===== src/rtl/multdiv_pkg.sv =====
// Shared types and opcode classification helpers for the iterative multiply/divide unit.
package multdiv_pkg;

   typedef enum logic [2:0] {
      MD_MUL    = 3'd0,
      MD_MULH   = 3'd1,
      MD_MULHSU = 3'd2,
      MD_MULHU  = 3'd3,
      MD_DIV    = 3'd4,
      MD_DIVU   = 3'd5,
      MD_REM    = 3'd6,
      MD_REMU   = 3'd7
   } md_op_e;

   typedef enum logic [1:0] {
      ST_IDLE = 2'd0,
      ST_CALC = 2'd1,
      ST_FIX  = 2'd2,
      ST_DONE = 2'd3
   } md_state_e;

   function automatic logic is_div(md_op_e op);
      return (op == MD_DIV) || (op == MD_DIVU) || (op == MD_REM) || (op == MD_REMU);
   endfunction

   function automatic logic is_rem(md_op_e op);
      return (op == MD_REM) || (op == MD_REMU);
   endfunction

   // MUL is treated as signed*signed; its low half is identical either way.
   function automatic logic is_signed_a(md_op_e op);
      return (op == MD_MUL) || (op == MD_MULH) || (op == MD_MULHSU) ||
             (op == MD_DIV) || (op == MD_REM);
   endfunction

   function automatic logic is_signed_b(md_op_e op);
      return (op == MD_MUL) || (op == MD_MULH) || (op == MD_DIV) || (op == MD_REM);
   endfunction

endpackage


===== src/rtl/multdiv_step.sv =====
// One radix-2 step: shift-add multiply or restoring-divide on a 2*WIDTH accumulator.
module multdiv_step #(
   parameter int WIDTH = 32
) (
   input  logic               div_i,
   input  logic [WIDTH-1:0]   opnd_i,
   input  logic [2*WIDTH-1:0] acc_i,
   output logic [2*WIDTH-1:0] acc_o
);

   logic [WIDTH:0]   add_a;
   logic [WIDTH:0]   add_b;
   logic [WIDTH+1:0] sum;

   // Divide packs {remainder, quotient}; the carry out of the subtract means no borrow.
   always_comb begin
      if (div_i) begin
         add_a = acc_i[2*WIDTH-1:WIDTH-1];
         add_b = ~{1'b0, opnd_i};
      end else begin
         add_a = {1'b0, acc_i[2*WIDTH-1:WIDTH]};
         add_b = acc_i[0] ? {1'b0, opnd_i} : '0;
      end
      sum = {1'b0, add_a} + {1'b0, add_b} + {{(WIDTH+1){1'b0}}, div_i};
      if (div_i) begin
         if (sum[WIDTH+1]) begin
            acc_o = {sum[WIDTH-1:0], acc_i[WIDTH-2:0], 1'b1};
         end else begin
            acc_o = {acc_i[2*WIDTH-2:0], 1'b0};
         end
      end else begin
         acc_o = {sum[WIDTH:0], acc_i[WIDTH-1:1]};
      end
   end

endmodule


===== src/rtl/multdiv_iter_param.sv =====
// Iterative RISC-V M-extension multiply/divide with valid/ready handshakes and kill.
//
//   state | meaning
//   IDLE  | ready for a request; operands latched on accept
//   CALC  | UNROLL magnitude steps per cycle, down-counter to zero
//   FIX   | sign correction and half/quotient/remainder select
//   DONE  | response valid, held until resp_ready_i
module multdiv_iter_param
   import multdiv_pkg::*;
#(
   parameter int WIDTH  = 32,
   parameter int UNROLL = 1
) (
   input  logic             clk_i,
   input  logic             rst_i,
   input  logic             req_valid_i,
   output logic             req_ready_o,
   input  logic [2:0]       op_i,
   input  logic [WIDTH-1:0] op_a_i,
   input  logic [WIDTH-1:0] op_b_i,
   input  logic             kill_i,
   output logic             resp_valid_o,
   input  logic             resp_ready_i,
   output logic [WIDTH-1:0] result_o,
   output logic             busy_o
);

   localparam int ITERS = WIDTH / UNROLL;
   localparam int CW    = (ITERS > 1) ? $clog2(ITERS) : 1;
   localparam logic [CW-1:0]    CNT_INIT = CW'(ITERS - 1);
   localparam logic [WIDTH-1:0] MIN_VAL  = {1'b1, {(WIDTH-1){1'b0}}};

   md_state_e          state_q, state_d;
   md_op_e             op_q, op_d;
   logic               neg_q, neg_d;
   logic [2*WIDTH-1:0] acc_q, acc_d;
   logic [WIDTH-1:0]   opnd_q, opnd_d;
   logic [CW-1:0]      cnt_q, cnt_d;
   logic [WIDTH-1:0]   result_q, result_d;

   md_op_e             req_op;
   logic               a_neg, b_neg;
   logic [WIDTH-1:0]   abs_a, abs_b;
   logic [2*WIDTH-1:0] fix_src, fix_neg;
   logic [WIDTH-1:0]   fix_res;
   logic               div_mode;
   logic [2*WIDTH-1:0] step_acc [UNROLL+1];

   assign req_op   = md_op_e'(op_i);
   assign a_neg    = is_signed_a(req_op) && op_a_i[WIDTH-1];
   assign b_neg    = is_signed_b(req_op) && op_b_i[WIDTH-1];
   assign abs_a    = a_neg ? -op_a_i : op_a_i;
   assign abs_b    = b_neg ? -op_b_i : op_b_i;
   assign div_mode = is_div(op_q);

   assign step_acc[0] = acc_q;
   for (genvar i = 0; i < UNROLL; i++) begin : g_step
      multdiv_step #(.WIDTH(WIDTH)) u_step (
         .div_i  (div_mode),
         .opnd_i (opnd_q),
         .acc_i  (step_acc[i]),
         .acc_o  (step_acc[i+1])
      );
   end

   // One shared negator covers product, quotient and remainder.
   always_comb begin
      if (!div_mode) begin
         fix_src = acc_q;
      end else if (is_rem(op_q)) begin
         fix_src = {{WIDTH{1'b0}}, acc_q[2*WIDTH-1:WIDTH]};
      end else begin
         fix_src = {{WIDTH{1'b0}}, acc_q[WIDTH-1:0]};
      end
      fix_neg = neg_q ? -fix_src : fix_src;
      if ((op_q == MD_MUL) || div_mode) begin
         fix_res = fix_neg[WIDTH-1:0];
      end else begin
         fix_res = fix_neg[2*WIDTH-1:WIDTH];
      end
   end

   always_comb begin
      state_d  = state_q;
      op_d     = op_q;
      neg_d    = neg_q;
      acc_d    = acc_q;
      opnd_d   = opnd_q;
      cnt_d    = cnt_q;
      result_d = result_q;
      case (state_q)
         ST_IDLE: begin
            if (req_valid_i && !kill_i) begin
               op_d  = req_op;
               neg_d = is_rem(req_op) ? a_neg : (a_neg ^ b_neg);
               cnt_d = CNT_INIT;
               if (is_div(req_op)) begin
                  acc_d  = {{WIDTH{1'b0}}, abs_a};
                  opnd_d = abs_b;
               end else begin
                  acc_d  = {{WIDTH{1'b0}}, abs_b};
                  opnd_d = abs_a;
               end
               if (is_div(req_op) && (op_b_i == '0)) begin
                  result_d = is_rem(req_op) ? op_a_i : '1;
                  state_d  = ST_DONE;
               end else if (is_div(req_op) && is_signed_a(req_op) &&
                            (op_a_i == MIN_VAL) && (op_b_i == '1)) begin
                  result_d = is_rem(req_op) ? '0 : MIN_VAL;
                  state_d  = ST_DONE;
               end else begin
                  state_d = ST_CALC;
               end
            end
         end
         ST_CALC: begin
            if (kill_i) begin
               state_d = ST_IDLE;
            end else begin
               acc_d = step_acc[UNROLL];
               if (cnt_q == '0) begin
                  state_d = ST_FIX;
               end else begin
                  cnt_d = cnt_q - 1'b1;
               end
            end
         end
         ST_FIX: begin
            if (kill_i) begin
               state_d = ST_IDLE;
            end else begin
               result_d = fix_res;
               state_d  = ST_DONE;
            end
         end
         ST_DONE: begin
            if (resp_ready_i) begin
               state_d = ST_IDLE;
            end
         end
         default: state_d = ST_IDLE;
      endcase
   end

   always_ff @(posedge clk_i) begin
      if (rst_i) begin
         state_q  <= ST_IDLE;
         op_q     <= MD_MUL;
         neg_q    <= 1'b0;
         acc_q    <= '0;
         opnd_q   <= '0;
         cnt_q    <= '0;
         result_q <= '0;
      end else begin
         state_q  <= state_d;
         op_q     <= op_d;
         neg_q    <= neg_d;
         acc_q    <= acc_d;
         opnd_q   <= opnd_d;
         cnt_q    <= cnt_d;
         result_q <= result_d;
      end
   end

   assign req_ready_o  = (state_q == ST_IDLE);
   assign resp_valid_o = (state_q == ST_DONE);
   assign busy_o       = (state_q != ST_IDLE);
   assign result_o     = result_q;

endmodule


===== config.mk =====
export PLATFORM = asap7
export DESIGN_NAME = multdiv_iter_param
export DESIGN_NICKNAME = d
export VERILOG_FILES = /design/src/rtl/multdiv_pkg.sv /design/src/rtl/multdiv_step.sv /design/src/rtl/multdiv_iter_param.sv
export SDC_FILE = /design/constraint.sdc
export NUM_CORES = 1
export LEC_CHECK = 0
export BUFFER_PORTS_ARGS = -buffer_cell BUFx4_ASAP7_75t_R
export CORE_MARGIN = 0.5
export CORE_UTILIZATION = 63
export CORNER = BC
export CTS_BUF_LIST = BUFx16f_ASAP7_75t_R
export CTS_CLUSTER_SIZE = 12
export DETAILED_ROUTE_END_ITERATION = 10
export GPL_ROUTABILITY_DRIVEN = 0
export PLACE_DENSITY = 0.82
export SYNTH_ARGS = -nofsm -noshare
export SYNTH_HDL_FRONTEND = slang
export SYNTH_SLANG_ARGS = --single-unit

===== constraint.sdc =====
# times in ps, capacitances in fF
create_clock -name clk_i -period 440 [get_ports clk_i]
set_input_delay 44 -clock clk_i [delete_from_list [all_inputs] [get_ports clk_i]]
set_output_delay 44 -clock clk_i [all_outputs]
set_load 5 [all_outputs]

===== asap7_excerpts/config.mk =====
# From asap7/config.mk (excerpt)
# The design's config.mk overrides what is set with ?=.
export DONT_USE_CELLS          = *x1p*_ASAP7* *xp*_ASAP7*
export DONT_USE_CELLS          += SDF* ICG*
export IO_PLACER_H             ?= M4
export IO_PLACER_V             ?= M5
export MIN_ROUTING_LAYER       ?= M2
export MIN_CLK_ROUTING_LAYER   ?= M4
export MAX_ROUTING_LAYER       ?= M7

===== asap7_excerpts/tech.lef =====
# From asap7/lef/asap7_tech_1x_201209.lef (excerpt)
LAYER M1
  TYPE ROUTING ;
  DIRECTION VERTICAL ;
  PITCH 0.036 ;
  WIDTH 0.018 ;
END M1
LAYER M2
  TYPE ROUTING ;
  DIRECTION HORIZONTAL ;
  WIDTH 0.018 ;
  PITCH 0.045 0.036 ;
END M2
LAYER M3
  TYPE ROUTING ;
  DIRECTION VERTICAL ;
  PITCH 0.036 ;
  WIDTH 0.018 ;
END M3
LAYER M4
  TYPE ROUTING ;
  DIRECTION HORIZONTAL ;
  PITCH 0.048 ;
  WIDTH 0.024 ;
END M4
LAYER M5
  TYPE ROUTING ;
  DIRECTION VERTICAL ;
  PITCH 0.048 ;
  WIDTH 0.024 ;
END M5
LAYER M6
  TYPE ROUTING ;
  DIRECTION HORIZONTAL ;
  PITCH 0.064 ;
  WIDTH 0.032 ;
END M6
LAYER M7
  TYPE ROUTING ;
  DIRECTION VERTICAL ;
  PITCH 0.064 ;
  WIDTH 0.032 ;
  TYPE ROUTING ;
  DIRECTION VERTICAL ;
END M7
# From asap7/lef/asap7sc7p5t_28_R_1x_220121a.lef (excerpt)
SITE asap7sc7p5t
  CLASS CORE ;
  SIZE 0.054 BY 0.270 ;
END asap7sc7p5t

===== asap7_excerpts/setRC.tcl =====
# From asap7/setRC.tcl (excerpt)
# Resistance in kohm and capacitance in fF, per um of wire. Final timing uses extracted values instead.
set_layer_rc -layer M2 -resistance 4.62311E-02 -capacitance 1.84542E-01
set_layer_rc -layer M3 -resistance 3.63251E-02 -capacitance 1.53955E-01
set_layer_rc -layer M4 -resistance 2.03083E-02 -capacitance 1.89434E-01
set_layer_rc -layer M5 -resistance 1.93005E-02 -capacitance 1.71593E-01
set_layer_rc -layer M6 -resistance 1.18619E-02 -capacitance 1.76146E-01
set_layer_rc -layer M7 -resistance 1.25311E-02 -capacitance 1.47030E-01
set_wire_rc -signal -resistance 3.23151E-02 -capacitance 1.73323E-01
set_wire_rc -clock -resistance 5.13971E-02 -capacitance 1.44549E-01

===== asap7_excerpts/cells.lib =====
/* Parts of the Liberty data used for synthesis and timing (excerpt, values as in the source).
   Cells: for some kinds of gate, the type with the most total area after synthesis of the first
   run. It also covers part of the worst setup path after layout of the first run. Delay tables are
   given for some arcs of that path, cut to the rows and columns near its slews and loads. Of an
   arc's conditions, only those that set its delay on the path are kept. All files have the units
   and conditions of the first. Everything else is left out. */
/* asap7/lib/NLDM/asap7sc7p5t_AO_RVT_FF_nldm_211120.lib.gz */
library (asap7sc7p5t_AO_RVT_FF_nldm_211120) {
  delay_model : table_lookup;
  capacitive_load_unit (1,ff);
  leakage_power_unit : "1pW";
  time_unit : "1ps";
  voltage_unit : "1V";
  nom_temperature : 0;
  nom_voltage : 0.77;
  operating_conditions (PVT_0P77V_0C) {
    process : 1;
    temperature : 0;
    voltage : 0.77;
  }
  lu_table_template (delay_template_7x7_x1) {
    variable_1 : input_net_transition;
    variable_2 : total_output_net_capacitance;
  }
  cell (AO21x1_ASAP7_75t_R) {
    area : 0.08748;
    leakage_power () {
      value : 82.0151;
    }
    pin (Y) {
      direction : output;
      function : "(A1 * A2) + (B)";
    }
    pin (A1) {
      direction : input;
      capacitance : 0.620008;
    }
    pin (A2) {
      direction : input;
      capacitance : 0.634173;
    }
    pin (B) {
      direction : input;
      capacitance : 0.634463;
    }
  }
  cell (AOI211x1_ASAP7_75t_R) {
    area : 0.17496;
    pin (Y) {
      direction : output;
      function : "(!A1 * !B * !C) + (!A2 * !B * !C)";
      timing () {
        related_pin : "C";
        timing_sense : negative_unate;
        timing_type : combinational;
        when : "(!A1 * A2 * !B)";
        cell_fall (delay_template_7x7_x1) {
          index_1 ("5, 10, 20");
          index_2 ("0.72, 1.44, 2.88, 5.76");
          values ( \
            "5.91974, 7.70586, 11.1809, 17.9548", \
            "7.34189, 9.24734, 12.6983, 19.5069", \
            "9.2565, 11.7514, 15.8443, 22.7371" \
          );
        }
      }
    }
    pin (A1) {
      direction : input;
      capacitance : 0.91577;
    }
    pin (A2) {
      direction : input;
      capacitance : 0.997;
    }
    pin (B) {
      direction : input;
      capacitance : 0.975073;
    }
    pin (C) {
      direction : input;
      capacitance : 1.05968;
    }
  }
}
/* asap7/lib/NLDM/asap7sc7p5t_INVBUF_RVT_FF_nldm_220122.lib.gz */
library (asap7sc7p5t_INVBUF_RVT_FF_nldm_211120) {
  lu_table_template (delay_template_7x7_x1) {
    variable_1 : input_net_transition;
    variable_2 : total_output_net_capacitance;
  }
  cell (BUFx6f_ASAP7_75t_R) {
    area : 0.1458;
    pin (Y) {
      direction : output;
      function : "A";
      timing () {
        related_pin : "A";
        timing_sense : positive_unate;
        timing_type : combinational;
        cell_fall (delay_template_7x7_x1) {
          index_1 ("20, 40, 80, 160");
          index_2 ("23.04, 46.08");
          values ( \
            "25.6444, 34.9128", \
            "30.38, 39.6808", \
            "37.1106, 46.4456", \
            "46.4533, 55.8543" \
          );
        }
      }
    }
    pin (A) {
      direction : input;
      capacitance : 1.33316;
    }
  }
}
/* asap7/lib/NLDM/asap7sc7p5t_OA_RVT_FF_nldm_211120.lib.gz */
library (asap7sc7p5t_OA_RVT_FF_nldm_211120) {
  lu_table_template (delay_template_7x7_x1) {
    variable_1 : input_net_transition;
    variable_2 : total_output_net_capacitance;
  }
  cell (OA211x2_ASAP7_75t_R) {
    area : 0.11664;
    leakage_power () {
      value : 109.87;
    }
    pin (Y) {
      direction : output;
      function : "(A1 * B * C) + (A2 * B * C)";
      timing () {
        related_pin : "A1";
        timing_sense : positive_unate;
        timing_type : combinational;
        cell_rise (delay_template_7x7_x1) {
          index_1 ("5, 10, 20, 40, 80");
          index_2 ("1.44, 2.88, 5.76");
          values ( \
            "19.359, 22.2435, 27.0076", \
            "20.7787, 23.5675, 28.3545", \
            "23.5121, 26.3686, 31.1376", \
            "28.0014, 30.8976, 35.7234", \
            "33.9644, 36.8678, 41.6748" \
          );
        }
      }
    }
    pin (A1) {
      direction : input;
      capacitance : 0.541166;
    }
    pin (A2) {
      direction : input;
      capacitance : 0.570419;
    }
    pin (B) {
      direction : input;
      capacitance : 0.437017;
    }
    pin (C) {
      direction : input;
      capacitance : 0.447261;
    }
  }
}
/* asap7/lib/NLDM/asap7sc7p5t_SIMPLE_RVT_FF_nldm_211120.lib.gz */
library (asap7sc7p5t_SIMPLE_RVT_FF_nldm_250407) {
  lu_table_template (delay_template_7x7) {
    variable_1 : input_net_transition;
    variable_2 : total_output_net_capacitance;
  }
  cell (AND2x2_ASAP7_75t_R) {
    area : 0.08748;
    pin (Y) {
      direction : output;
      function : "(A * B)";
      timing () {
        related_pin : "B";
        timing_sense : positive_unate;
        timing_type : combinational;
        cell_fall (delay_template_7x7) {
          index_1 ("20, 40");
          index_2 ("1.44, 2.88");
          values ( \
            "18.7696, 20.9977", \
            "23.5796, 25.9486" \
          );
        }
      }
    }
    pin (A) {
      direction : input;
      capacitance : 0.565527;
    }
    pin (B) {
      direction : input;
      capacitance : 0.577011;
    }
  }
  cell (NAND2x1_ASAP7_75t_R) {
    area : 0.08748;
    cell_leakage_power : 73.0228;
    leakage_power () {
      value : 73.0228;
    }
    pin (Y) {
      direction : output;
      function : "(!A) + (!B)";
      timing () {
        related_pin : "B";
        timing_sense : negative_unate;
        timing_type : combinational;
        cell_rise (delay_template_7x7) {
          index_1 ("10, 20, 40");
          index_2 ("1.44, 2.88, 5.76, 11.52");
          values ( \
            "9.91639, 13.8902, 21.6295, 36.8554", \
            "12.84, 17.2648, 25.0184, 40.2995", \
            "16.99, 22.7989, 31.8865, 47.2529" \
          );
        }
      }
    }
    pin (A) {
      direction : input;
      capacitance : 1.07898;
    }
    pin (B) {
      direction : input;
      capacitance : 1.08055;
    }
  }
  cell (OR2x2_ASAP7_75t_R) {
    area : 0.08748;
    pin (Y) {
      direction : output;
      function : "(A) + (B)";
      timing () {
        related_pin : "B";
        timing_sense : positive_unate;
        timing_type : combinational;
        cell_rise (delay_template_7x7) {
          index_1 ("10, 20, 40");
          index_2 ("1.44, 2.88, 5.76");
          values ( \
            "15.043, 17.3886, 21.5341", \
            "17.8193, 20.1622, 24.3099", \
            "21.6832, 24.0893, 28.3038" \
          );
        }
      }
    }
    pin (A) {
      direction : input;
      capacitance : 0.574119;
    }
    pin (B) {
      direction : input;
      capacitance : 0.572042;
    }
  }
  cell (XNOR2x2_ASAP7_75t_R) {
    area : 0.16038;
    cell_leakage_power : 154.365;
    leakage_power () {
      value : 154.365;
    }
    pin (Y) {
      direction : output;
      function : "(A * B) + (!A * !B)";
    }
    pin (A) {
      direction : input;
      capacitance : 1.08224;
    }
    pin (B) {
      direction : input;
      capacitance : 1.01434;
    }
  }
}
/* asap7/lib/NLDM/asap7sc7p5t_SEQ_RVT_FF_nldm_220123.lib */
library (asap7sc7p5t_SEQ_RVT_FF_nldm_220123) {
  lu_table_template (delay_template_7x7) {
    variable_1 : input_net_transition;
    variable_2 : total_output_net_capacitance;
  }
  cell (DFFHQNx1_ASAP7_75t_R) {
    area : 0.2916;
    leakage_power () {
      value : 150.698;
    }
    pin (QN) {
      direction : output;
      function : "IQN";
    }
    pin (CLK) {
      direction : input;
      capacitance : 0.52201;
    }
    pin (D) {
      direction : input;
      capacitance : 0.62135;
    }
    ff (IQN,IQNN) {
      clocked_on : "CLK";
      next_state : "!D";
    }
  }
  cell (DFFHQNx3_ASAP7_75t_R) {
    area : 0.32076;
    pin (QN) {
      direction : output;
      function : "IQN";
      timing () {
        related_pin : "CLK";
        timing_sense : non_unate;
        timing_type : rising_edge;
        cell_fall (delay_template_7x7) {
          index_1 ("5, 10");
          index_2 ("5.76, 11.52");
          values ( \
            "54.5272, 62.8761", \
            "56.0784, 64.429" \
          );
        }
      }
    }
    pin (CLK) {
      direction : input;
      capacitance : 0.522174;
    }
    pin (D) {
      direction : input;
      capacitance : 0.621641;
    }
    ff (IQN,IQNN) {
      clocked_on : "CLK";
      next_state : "!D";
    }
  }
}

-- Cells and area after synthesis of the first run, for the excerpt's cell types
- instances and area (library cell ; number ; area of all instances (um^2)):
    DFFHQNx1 ; 139 ; 40.532
    OA211x2 ; 202 ; 23.561
    XNOR2x2 ; 140 ; 22.453
    AO21x1 ; 198 ; 17.321
    NAND2x1 ; 185 ; 16.184
    AND2x2 ; 134 ; 11.722
    AOI211x1 ; 37 ; 6.474
    OR2x2 ; 64 ; 5.599
    BUFx6f ; 3 ; 0.437
    other types (40) ; 1158 ; 112.470
    total ; 2260 ; 256.754

-- Worst setup path after layout of the first run, arc by arc
Extracted parasitics: loads include the wires, and delays are computed at the effective capacitance, not at the whole load.
- kind: reg2reg
- launch clock arrival: 52.8 ps
- arcs (library cell ; arc ; edges ; input wire delay (ps) ; input slew (ps) ; fanout ; load (fF) ; arc delay (ps)):
    DFFHQNx3 ; CLK->QN ; rise->fall ; 0.0 ; 10.0 ; 5 ; 6.95 ; 57.6
    BUFx6f ; A->Y ; fall->fall ; 0.4 ; 30.3 ; 39 ; 36.97 ; 24.6
    BUFx6f ; A->Y ; fall->fall ; 17.3 ; 64.5 ; 31 ; 29.34 ; 35.2
    AND2x2 ; B->Y ; fall->fall ; 1.5 ; 32.8 ; 2 ; 1.36 ; 21.7
    AO221x1 ; B1->Y ; fall->fall ; 0.1 ; 9.2 ; 3 ; 3.45 ; 28.1
    NAND2x1 ; B->Y ; fall->rise ; 0.3 ; 22.6 ; 4 ; 3.04 ; 18.3
    OR2x2 ; B->Y ; rise->rise ; 0.2 ; 26.5 ; 3 ; 2.52 ; 20.8
    AOI211x1 ; C->Y ; rise->fall ; 0.2 ; 11.3 ; 2 ; 1.95 ; 10.8
    AO21x2 ; A1->Y ; fall->fall ; 0.1 ; 28.5 ; 4 ; 3.72 ; 27.8
    AO221x2 ; B2->Y ; fall->fall ; 0.3 ; 14.4 ; 15 ; 14.73 ; 45.1
    NAND2x2 ; B->Y ; fall->rise ; 1.7 ; 46.1 ; 16 ; 18.25 ; 40.9
    OA211x2 ; A1->Y ; rise->rise ; 1.2 ; 68.7 ; 1 ; 0.57 ; 30.5
    OA211x2 ; A1->Y ; rise->rise ; 0.0 ; 8.9 ; 1 ; 0.66 ; 18.9
- arrival: 456.5 ps
- data required time: 476.7 ps
- slack: 20.2 ps

==> flow_summary.yaml, run 1 <==
setup_path:
  startpoint_type: "flop"
  endpoint_kind: "flop"
  critPathArrivalTime_ps: 457
  slowest_stage: "DFFHQNx3"
  crit_chain: "BUFx6f > BUFx6f > AND2x2 > AO221x1 > NAND2x1 > OR2x2 > AOI211x1 > AO21x2 > AO221x2 > NAND2x2 > OA211x2 > OA211x2"
  worstPathMaxFanout: 39
  path_class: "flop to flop"
  cp.required_ps: 477
  slowest_delay_ps: 58
cells_and_area:
  fin_nets: 2292
  design_area_sq_um: 268.7
  fin_cells: 2380
  final_common_cell: "OA211x2"
  mostFrequentLayoutCells: "202 x OA211x2, 201 x OA21x2, 198 x AO21x1, 185 x NAND2x1, 140 x XNOR2x2"
  area_growth_pct: 4.662
  antenna_cells: 0
  fillers: 2095
  drive_gt1_frac: 0.4628
power_and_ir_drop:
  power.density_nw_per_um2: 7617
  power_mw: 2.047
  ir_worst_vdd_uv: 4943
  leakage_nw: 199.6
timing:
  rsz0062_at_grt: "false"
  fmax_mhz: 2382
  setup_tns_ps: 0
  slew_viol_final: 0
  layout_setup_ws_ps: 20.17
  finalHoldViolCount: 0
  finalCritPeriodShare: 0.9542
  finClkSkew_ps: 15.96
  setup_violations: 0
  slew_headroom: 0.3090
  min_period_ps: 419.8
  tightestPinTransition_ps: 221.1
placed_design:
  dp_slack_ps: 37.92
  port_buffers: 106
  placed_cells: 2348
  dpl.hpwl_um: 5311
  place_area_sq_um: 260.7
grt:
  gr-total-overflow: 0
  grt_pass1_wl_um: 10490
  grt_max_degree: 88
  grt_use_total: 0.1845
  grt_pass1_vias: 18980
drt:
  wl_um: 7058
  drt_iter0_markers: 626
  wl_per_cell_um: 2.966
  drt_pass1_iterations: 5
  ant_nets: 0
  vias: 22180
  drt_drc_violations_left: 0
  avgViaCountPerCell: 9.319
synth:
  yosysTopAreaCell: "DFFHQNx1"
  async_flop_share: 0
  synth.distinct_cells: 49
  synthesis.nets: 2333
  synth-main-ff-cell: "DFFHQNx1"
  ys.warnings.count: 1
  synth_area_leaders: "DFFHQNx1 16%, OA211x2 9.2%, XNOR2x2 8.7%"
  ys_ff_latch: 139
  syn_inst: 2260
  netlist_area_sq_um: 256.8
  synth_top_area_frac: 0.1579
  syn_area_per_cell_sq_um: 0.1136
  ys_seq_area_frac: 0.1579
clocking:
  cts_setup_buffers: 0
  ctsRootBufferMaster: "BUFx16f"
  h-tree-depth: 4
  ctsHoldBuffers: 0
  tritoncts: "done"
  cts_buffer_depth: 2
  clk_pin_slew_ps: 10
  clk_latency_ps: 57
  ctsResizeCount: 0
  numCtsBuffers: 17
  cts_sinks: 139
floorplanning:
  core_area_sq_um: 402.4
  initial_core_util: 0.6380
  die-area_sq_um: 448.9
  rows: 74
  die_w_um: 21.19
  die_h_um: 21.19
  pin_count: 107
min_path:
  hold_class: "input pin to flop"
job:
  max_cap_violations: 0
outcome:
  status: "finished clean"
==> area by class of cell <==
cell class              instances  area, sq um  share of cell area
inverters                     127        5.599             0.02083
flip-flops and latches        139        40.58              0.1510
clock inverters                13        1.895            0.007053
clock buffers                  19        6.094             0.02268
well taps                     148        4.316             0.01606
repair buffers                157        16.04             0.05968
multi-input cells            1777        194.2              0.7227
==> metal layers <==
layer / global-route usage / wire [um] / vias to the layer above
M7: 0 / 0 / -
M6: 0 / 5 / 0
M5: 0.04427 / 228 / 2
M4: 0.05277 / 1071 / 217
M3: 0.3786 / 3533 / 2129
M2: 0.4197 / 2218 / 11860
M1: - / - / 7971
==> logic make-up after synthesis <==
logic type,after synthesis,synth area share
adders and majority gates,22,0.01153
AOI/OAI and AO/OA,806,0.3545
xor gates and xnor gates,194,0.1212
and+or+nand+nor,755,0.2691
DFF,139,0.1579
buffers and inverters,344,0.08575
==> flip-flops by register name, summed over array words and instances, names as in the netlist <==
name      count
acc_q        64
cnt_q         5
neg_q         1
op_q          3
opnd_q       32
result_o     32
state_q       2
==> worst max-delay path: cells and delay by family (launching register included) <==
| family | cells | cell delay, ps |
|---|---|---|
| AO/OA/AOI/OAI | 6 | 161 |
| AND/OR/NAND/NOR | 4 | 102 |
| buffers and inverters | 2 | 60 |
| flip-flops | 1 | 58 |
==> Yosys cell counts (4+ instances only) <==
cell and number:
OR2x2 64, OR5x1 5, OR4x1 20, DFFHQNx1 139
BUFx2 193, AOI211x1 37, AO32x1 24, OAI21x1 30
OAI22x1 22, AOI22x1 8, AND5x1 10, AOI221x1 6
AND4x1 23, OA31x2 4, AO221x1 18, AOI21x1 31
AND3x1 92, XNOR2x2 140, NAND2x1 185, BUFx3 18
MAJx2 21, AND2x2 134, AO21x1 198, OR3x1 136
AO211x2 4, AO22x1 10, INVx1 126, OA21x2 201
OA211x2 202, XOR2x2 53, NOR2x1 62, NOR3x1 14
==> stage by stage <==
step	util	hold WS [ps]
2_1_floorplan	-	39.04
3_3_place_gp	0.6474	42.54
3_5_place_dp	0.6479	42.71
4_1_cts	0.6677	15.41
5_1_grt	0.6677	14.54
6_report	0.6677	15.20
==> path summary, 6_finish.rpt <==
check                                  from           to  slack, ps  cells past startpoint
worst max register to register      op_q[2]    acc_q[55]         20                     12
worst min-delay path                  rst_i    opnd_q[5]         15                      2
worst min register to register  result_o[7]  result_o[7]         43                      1
worst max-delay path                op_q[2]    acc_q[55]         20                     12
==> where the power goes <==
part	leakage [nW]	total [mW]	switching (mW)	internal, mW
sequential	22.8	0.577	0.0528	0.524
combinational	170	0.783	0.387	0.397
clock	7.19	0.687	0.269	0.417
total	200	2.05	0.709	1.34
Power figures use the tool's default switching activity.
==> inputs of run 2 (changes only) <==
- CELL_PAD_IN_SITES_DETAIL_PLACEMENT: default -> 0
- CELL_PAD_IN_SITES_GLOBAL_PLACEMENT: default -> 2
- CORE_UTILIZATION: 63 -> 40
- PLACE_DENSITY: 0.82 -> default
- PLACE_DENSITY_LB_ADDON: default -> 0.12
==> flow_summary.yaml, run 2 (synthesized netlist as in run 1, its figures left out) <==
outcome:
  status: "finished clean"
cells_and_area:
  mostFrequentLayoutCells: "202 x OA211x2, 201 x OA21x2, 198 x AO21x1, 185 x NAND2x1, 140 x XNOR2x2"
  area_growth_pct: 6.127
  drive_gt1_frac: 0.4666
  fin_nets: 2306
  final_common_cell: "OA211x2"
  final_core_util: 0.4294
  fin_cells: 2479
  largest_reg_flops: 64
  antenna_cells: 0
  regMostFlops: "acc_q"
  fillers: 3373
drt:
  drt_pass1_iterations: 4
  avgViaCountPerCell: 8.835
  vias: 21900
  wl_per_cell_um: 3.376
  drt_drc_violations_left: 0
  wl_um: 8368
  ant_nets: 0
  drt_iter0_markers: 548
timing:
  finalCritPeriodShare: 0.9757
  finClkSkew_ps: 8.569
  setup_tns_ps: 0
  min_period_ps: 429.3
  slew_headroom: 0.3906
  fmax_mhz: 2329
  rsz0062_at_grt: "false"
  tightestPinTransition_ps: 195.0
  finalHoldViolCount: 0
  setup_violations: 0
  slew_viol_final: 0
clocking:
  tritoncts: "done"
  clk_pin_slew_ps: 10
  h-tree-depth: 4
  numCtsBuffers: 17
  clk_latency_ps: 53
  ctsRootBufferMaster: "BUFx16f"
  cts_buffer_depth: 2
  cts_sinks: 139
grt:
  grt_max_degree: 107
  grt_use_total: 0.1412
  grt_pass1_vias: 18730
  m4_usage: 0.02590
  gr-total-overflow: 0
  grtUsagem3: 0.2933
  use_m2: 0.3415
  grt-busiest-layer: "M2"
  grt_pass1_wl_um: 11870
setup_path:
  startpoint_type: "flop"
  path_class: "flop to flop"
  critical-path-top-delay-family: "compound AO/OA/AOI/OAI gates"
  cp-startpoint: "op_q[2]"
  cp.required_ps: 475
  endpoint_kind: "flop"
  critPathArrivalTime_ps: 464
  worstPathMaxFanout: 38
  slowest_delay_ps: 69
  path_buf_inv: 3
  crit_chain: "INVx4 > BUFx3 > AND2x2 > AO21x1 > NAND2x1 > OA21x2 > NAND2x1 > AO221x2 > BUFx3 > AND4x1 > AO221x1 > OAI22x1"
  r2r_start: "op_q[2]"
  slowest_stage: "DFFHQNx3"
floorplanning:
  core_area_sq_um: 634.6
  die_w_um: 26.34
  rows: 93
  die_h_um: 26.34
  pin_count: 107
  initial_core_util: 0.4046
  die-area_sq_um: 693.5
power_and_ir_drop:
  leakage_nw: 202.0
  power_mw: 2.084
  power.density_nw_per_um2: 7646
  ir_worst_vdd_uv: 4562
placed_design:
  port_buffers: 106
  dpl.hpwl_um: 6395
  placed_cells: 2441
job:
  max_cap_violations: 0
min_path:
  hold_class: "input pin to flop"
  min_from: "op_i[0]"
[run 2: cell count changes in the layout (fill, tap and decap cells not counted)]
| cell | before | now |
|---|---|---|
| BUFx3 | 39 | 52 |
| INVx3 | 2 | 0 |
| INVx1 | 127 | 126 |
| INVx2 | 1 | 6 |
| INVx5 | 3 | 2 |
| CKINVDCx6p67 | 1 | 0 |
| BUFx10 | 1 | 0 |
| BUFx16f | 19 | 21 |
| BUFx6f | 11 | 13 |
| INVx6 | 3 | 1 |
[run 2: path summary, 6_finish.rpt]
path,endpoint,slack [ps],cells past startpoint
max,acc_q[32],11,12
min,op_q[0],22,2
min reg2reg,result_o[7],43,1
max reg2reg,acc_q[32],11,12
[run 2: per-stage QoR]
step / worst slack [ps] / hold slack (ps) / cell area [sq um]
floorplan: 92.59 / 39.04 / 256.8
global placement: 29.31 / 43.05 / 263.9
detailed placement: 28.16 / 42.92 / 263.9
CTS: 21.29 / 13.99 / 271.9
global route: 4.938 / 18.15 / 272.5
finish: 10.70 / 21.95 / 272.5
[run 2: layout make-up]
cell class | count | area [sq um] | area share
Tap cell | 233 | 6.794 | 0.02493
Timing Repair Buffer | 171 | 17.26 | 0.06335
Clock inverter | 11 | 1.298 | 0.004762
Sequential cell | 139 | 40.58 | 0.1489
Clock buffer | 21 | 6.736 | 0.02472
Multi-Input combinational cell | 1777 | 194.2 | 0.7127
Inverter | 127 | 5.613 | 0.02060
[run 2: worst reg2reg max path, stage delays in order (launching register included)]
cell and delay [ps]:
DFFHQNx3 69, INVx4 31, BUFx3 48, AND2x2 46, AO21x1 25, NAND2x1 24
OA21x2 25, NAND2x1 14, AO221x2 42, BUFx3 27, AND4x1 28, AO221x1 23
OAI22x1 11
[run 2: power breakdown]
group | switching [mW] | total [mW] | internal [mW]
combinational | 0.396 | 0.795 | 0.399
clock | 0.263 | 0.712 | 0.448
sequential | 0.0521 | 0.576 | 0.524
[run 2: per-layer routing]
| layer | wire (um) | vias to the layer above | part of all wire |
|---|---|---|---|
| M1 | - | 7999 | - |
| M6 | 0 | 0 | 0 |
| M4 | 584 | 145 | 0.070 |
| M7 | 0 | - | 0 |
| M3 | 4191 | 1252 | 0.50 |
| M2 | 3467 | 12510 | 0.41 |
| M5 | 125 | 0 | 0.015 |
[run 2: repair_timing]
action | in CTS | in global routing
hold buffers | 0 | 0
hold endpoints to repair | 0 | 0
gates resized for setup | 0 | 0
endpoints found under the setup margin | 0 | 1
setup buffers | 0 | 6
==> inputs of run 3 (changes only) <==
- CORE_MARGIN: 0.5 -> 2
==> flow_summary.yaml, run 3 (synthesized netlist as in run 1, its figures left out) <==
clocking:
  cts_buffer_depth: 2
  tritoncts: "done"
  clk_latency_ps: 54
  ctsHoldBuffers: 0
  ctsResizeCount: 0
  h-tree-depth: 4
  cts_sinks: 139
  numCtsBuffers: 17
  cts_setup_buffers: 0
  ctsRootBufferMaster: "BUFx16f"
  clk_pin_slew_ps: 12
timing:
  layout_setup_ws_ps: 21.12
  tightestPinTransition_ps: 249.8
  setup_violations: 0
  slew_headroom: 0.2193
  min_period_ps: 418.9
  rsz0062_at_grt: "false"
  fmax_mhz: 2387
  slew_viol_final: 0
  finClkSkew_ps: 8.066
  finalHoldViolCount: 0
  setup_tns_ps: 0
  finalHoldWorstSlack_ps: 23.07
  finalCritPeriodShare: 0.9520
setup_path:
  reg2regPathDepth: 11
  slowest_stage: "DFFHQNx3"
  crit_cells: 11
  critical-path-top-delay-family: "compound AO/OA/AOI/OAI gates"
  critPathArrivalTime_ps: 453
  path_class: "flop to flop"
  cp.required_ps: 474
  path_buf_inv: 2
  startpoint_type: "flop"
  crit_chain: "INVx4 > BUFx3 > AND2x2 > AO21x1 > NAND2x1 > OA21x2 > NAND2x1 > AO221x2 > NAND2x2 > AOI211x1 > OAI22x1"
  endpoint_kind: "flop"
  cp_common_cell: "NAND2x1"
  worstPathMaxFanout: 24
  slowest_delay_ps: 65
cells_and_area:
  fin_cells: 2472
  largest_reg_flops: 64
  final_common_cell: "OA211x2"
  fin_nets: 2299
  area_growth_pct: 6.184
  mostFrequentLayoutCells: "202 x OA211x2, 201 x OA21x2, 198 x AO21x1, 185 x NAND2x1, 140 x XNOR2x2"
  regMostFlops: "acc_q"
  drive_gt1_frac: 0.4649
  antenna_cells: 0
  fillers: 3359
job:
  max_cap_violations: 0
placed_design:
  dp_slack_ps: 30.61
  port_buffers: 106
  dpl.hpwl_um: 6672
  placed_cells: 2440
outcome:
  status: "finished clean"
floorplanning:
  initial_core_util: 0.4046
  die-area_sq_um: 860.5
  core_area_sq_um: 634.6
  die_h_um: 29.34
  rows: 93
  pin_count: 107
  die_w_um: 29.34
drt:
  avgViaCountPerCell: 8.885
  drt_iter0_markers: 571
  ant_nets: 0
  drt_pass1_iterations: 4
  vias: 21960
  route.m3.wl_um: 4308
  wl_um: 8631
  drt_drc_violations_left: 0
  wl_per_cell_um: 3.492
  wl_m2_um: 3431
  m4_length_um: 723
grt:
  gr-total-overflow: 0
  grt_pass1_vias: 18520
  grt_use_total: 0.1160
  grt_max_degree: 108
  grt_pass1_wl_um: 12160
min_path:
  hold_class: "input pin to flop"
  whs_path_depth: 3
power_and_ir_drop:
  ir_worst_vdd_uv: 4495
  power.density_nw_per_um2: 7770
  power_mw: 2.118
  leakage_nw: 201.1
-- run 3: changes by cell type in the layout (fill, tap and decap cells not counted), sizes merged --
| cell | before | now |
|---|---|---|
| CKINVDC | 2 | 4 |
| BUF | 192 | 186 |
| INV | 136 | 133 |
-- run 3: metrics by stage --
stage               area, sq um    util
floorplan                 256.8       -
global placement          263.8  0.4157
detailed placement        263.8  0.4157
CTS                       272.6  0.4296
global route              272.6  0.4296
finish                    272.6  0.4296
-- run 3: power by group --
part           switching [mW]  internal, mW  leakage [nW]
logic                   0.396         0.400           170
clock network           0.273         0.471          7.93
registers              0.0545         0.524          22.8
total                   0.723          1.40           201
-- run 3: per-layer routing --
| layer | part of all wire | vias to the layer above | track usage |
|---|---|---|---|
| M7 | 0 | - | 0 |
| M5 | 0.019 | 2 | 0.01888 |
| M1 | - | 7985 | - |
| M3 | 0.50 | 1310 | 0.2404 |
| M2 | 0.40 | 12520 | 0.2687 |
| M6 | 0 | 0 | 0 |
| M4 | 0.084 | 144 | 0.03130 |
-- run 3: cell type report --
| class | instances | area, sq um | area share |
|---|---|---|---|
| Clock inverter | 10 | 1.793 | 0.006578 |
| Multi-Input combinational cell | 1777 | 194.2 | 0.7123 |
| Clock buffer | 22 | 7.057 | 0.02588 |
| Inverter | 127 | 5.613 | 0.02059 |
| Sequential cell | 139 | 40.58 | 0.1488 |
| Tap cell | 233 | 6.794 | 0.02492 |
| Timing Repair Buffer | 164 | 16.59 | 0.06086 |
-- run 3: final timing paths --
check / startpoint / to / slack, ps
min: resp_ready_i / state_q[1] / 23
max reg2reg: op_q[2] / acc_q[36] / 21
min reg2reg: result_o[7] / result_o[7] / 43
max: op_q[2] / acc_q[36] / 21
-- run 3: worst reg2reg max path, stage by stage, from the launching register on --
cell and delay [ps]:
DFFHQNx3 65, INVx4 29, BUFx3 46, AND2x2 40, AO21x1 25, NAND2x1 26, OA21x2 25, NAND2x1 15
AO221x2 43, NAND2x2 38, AOI211x1 37, OAI22x1 15
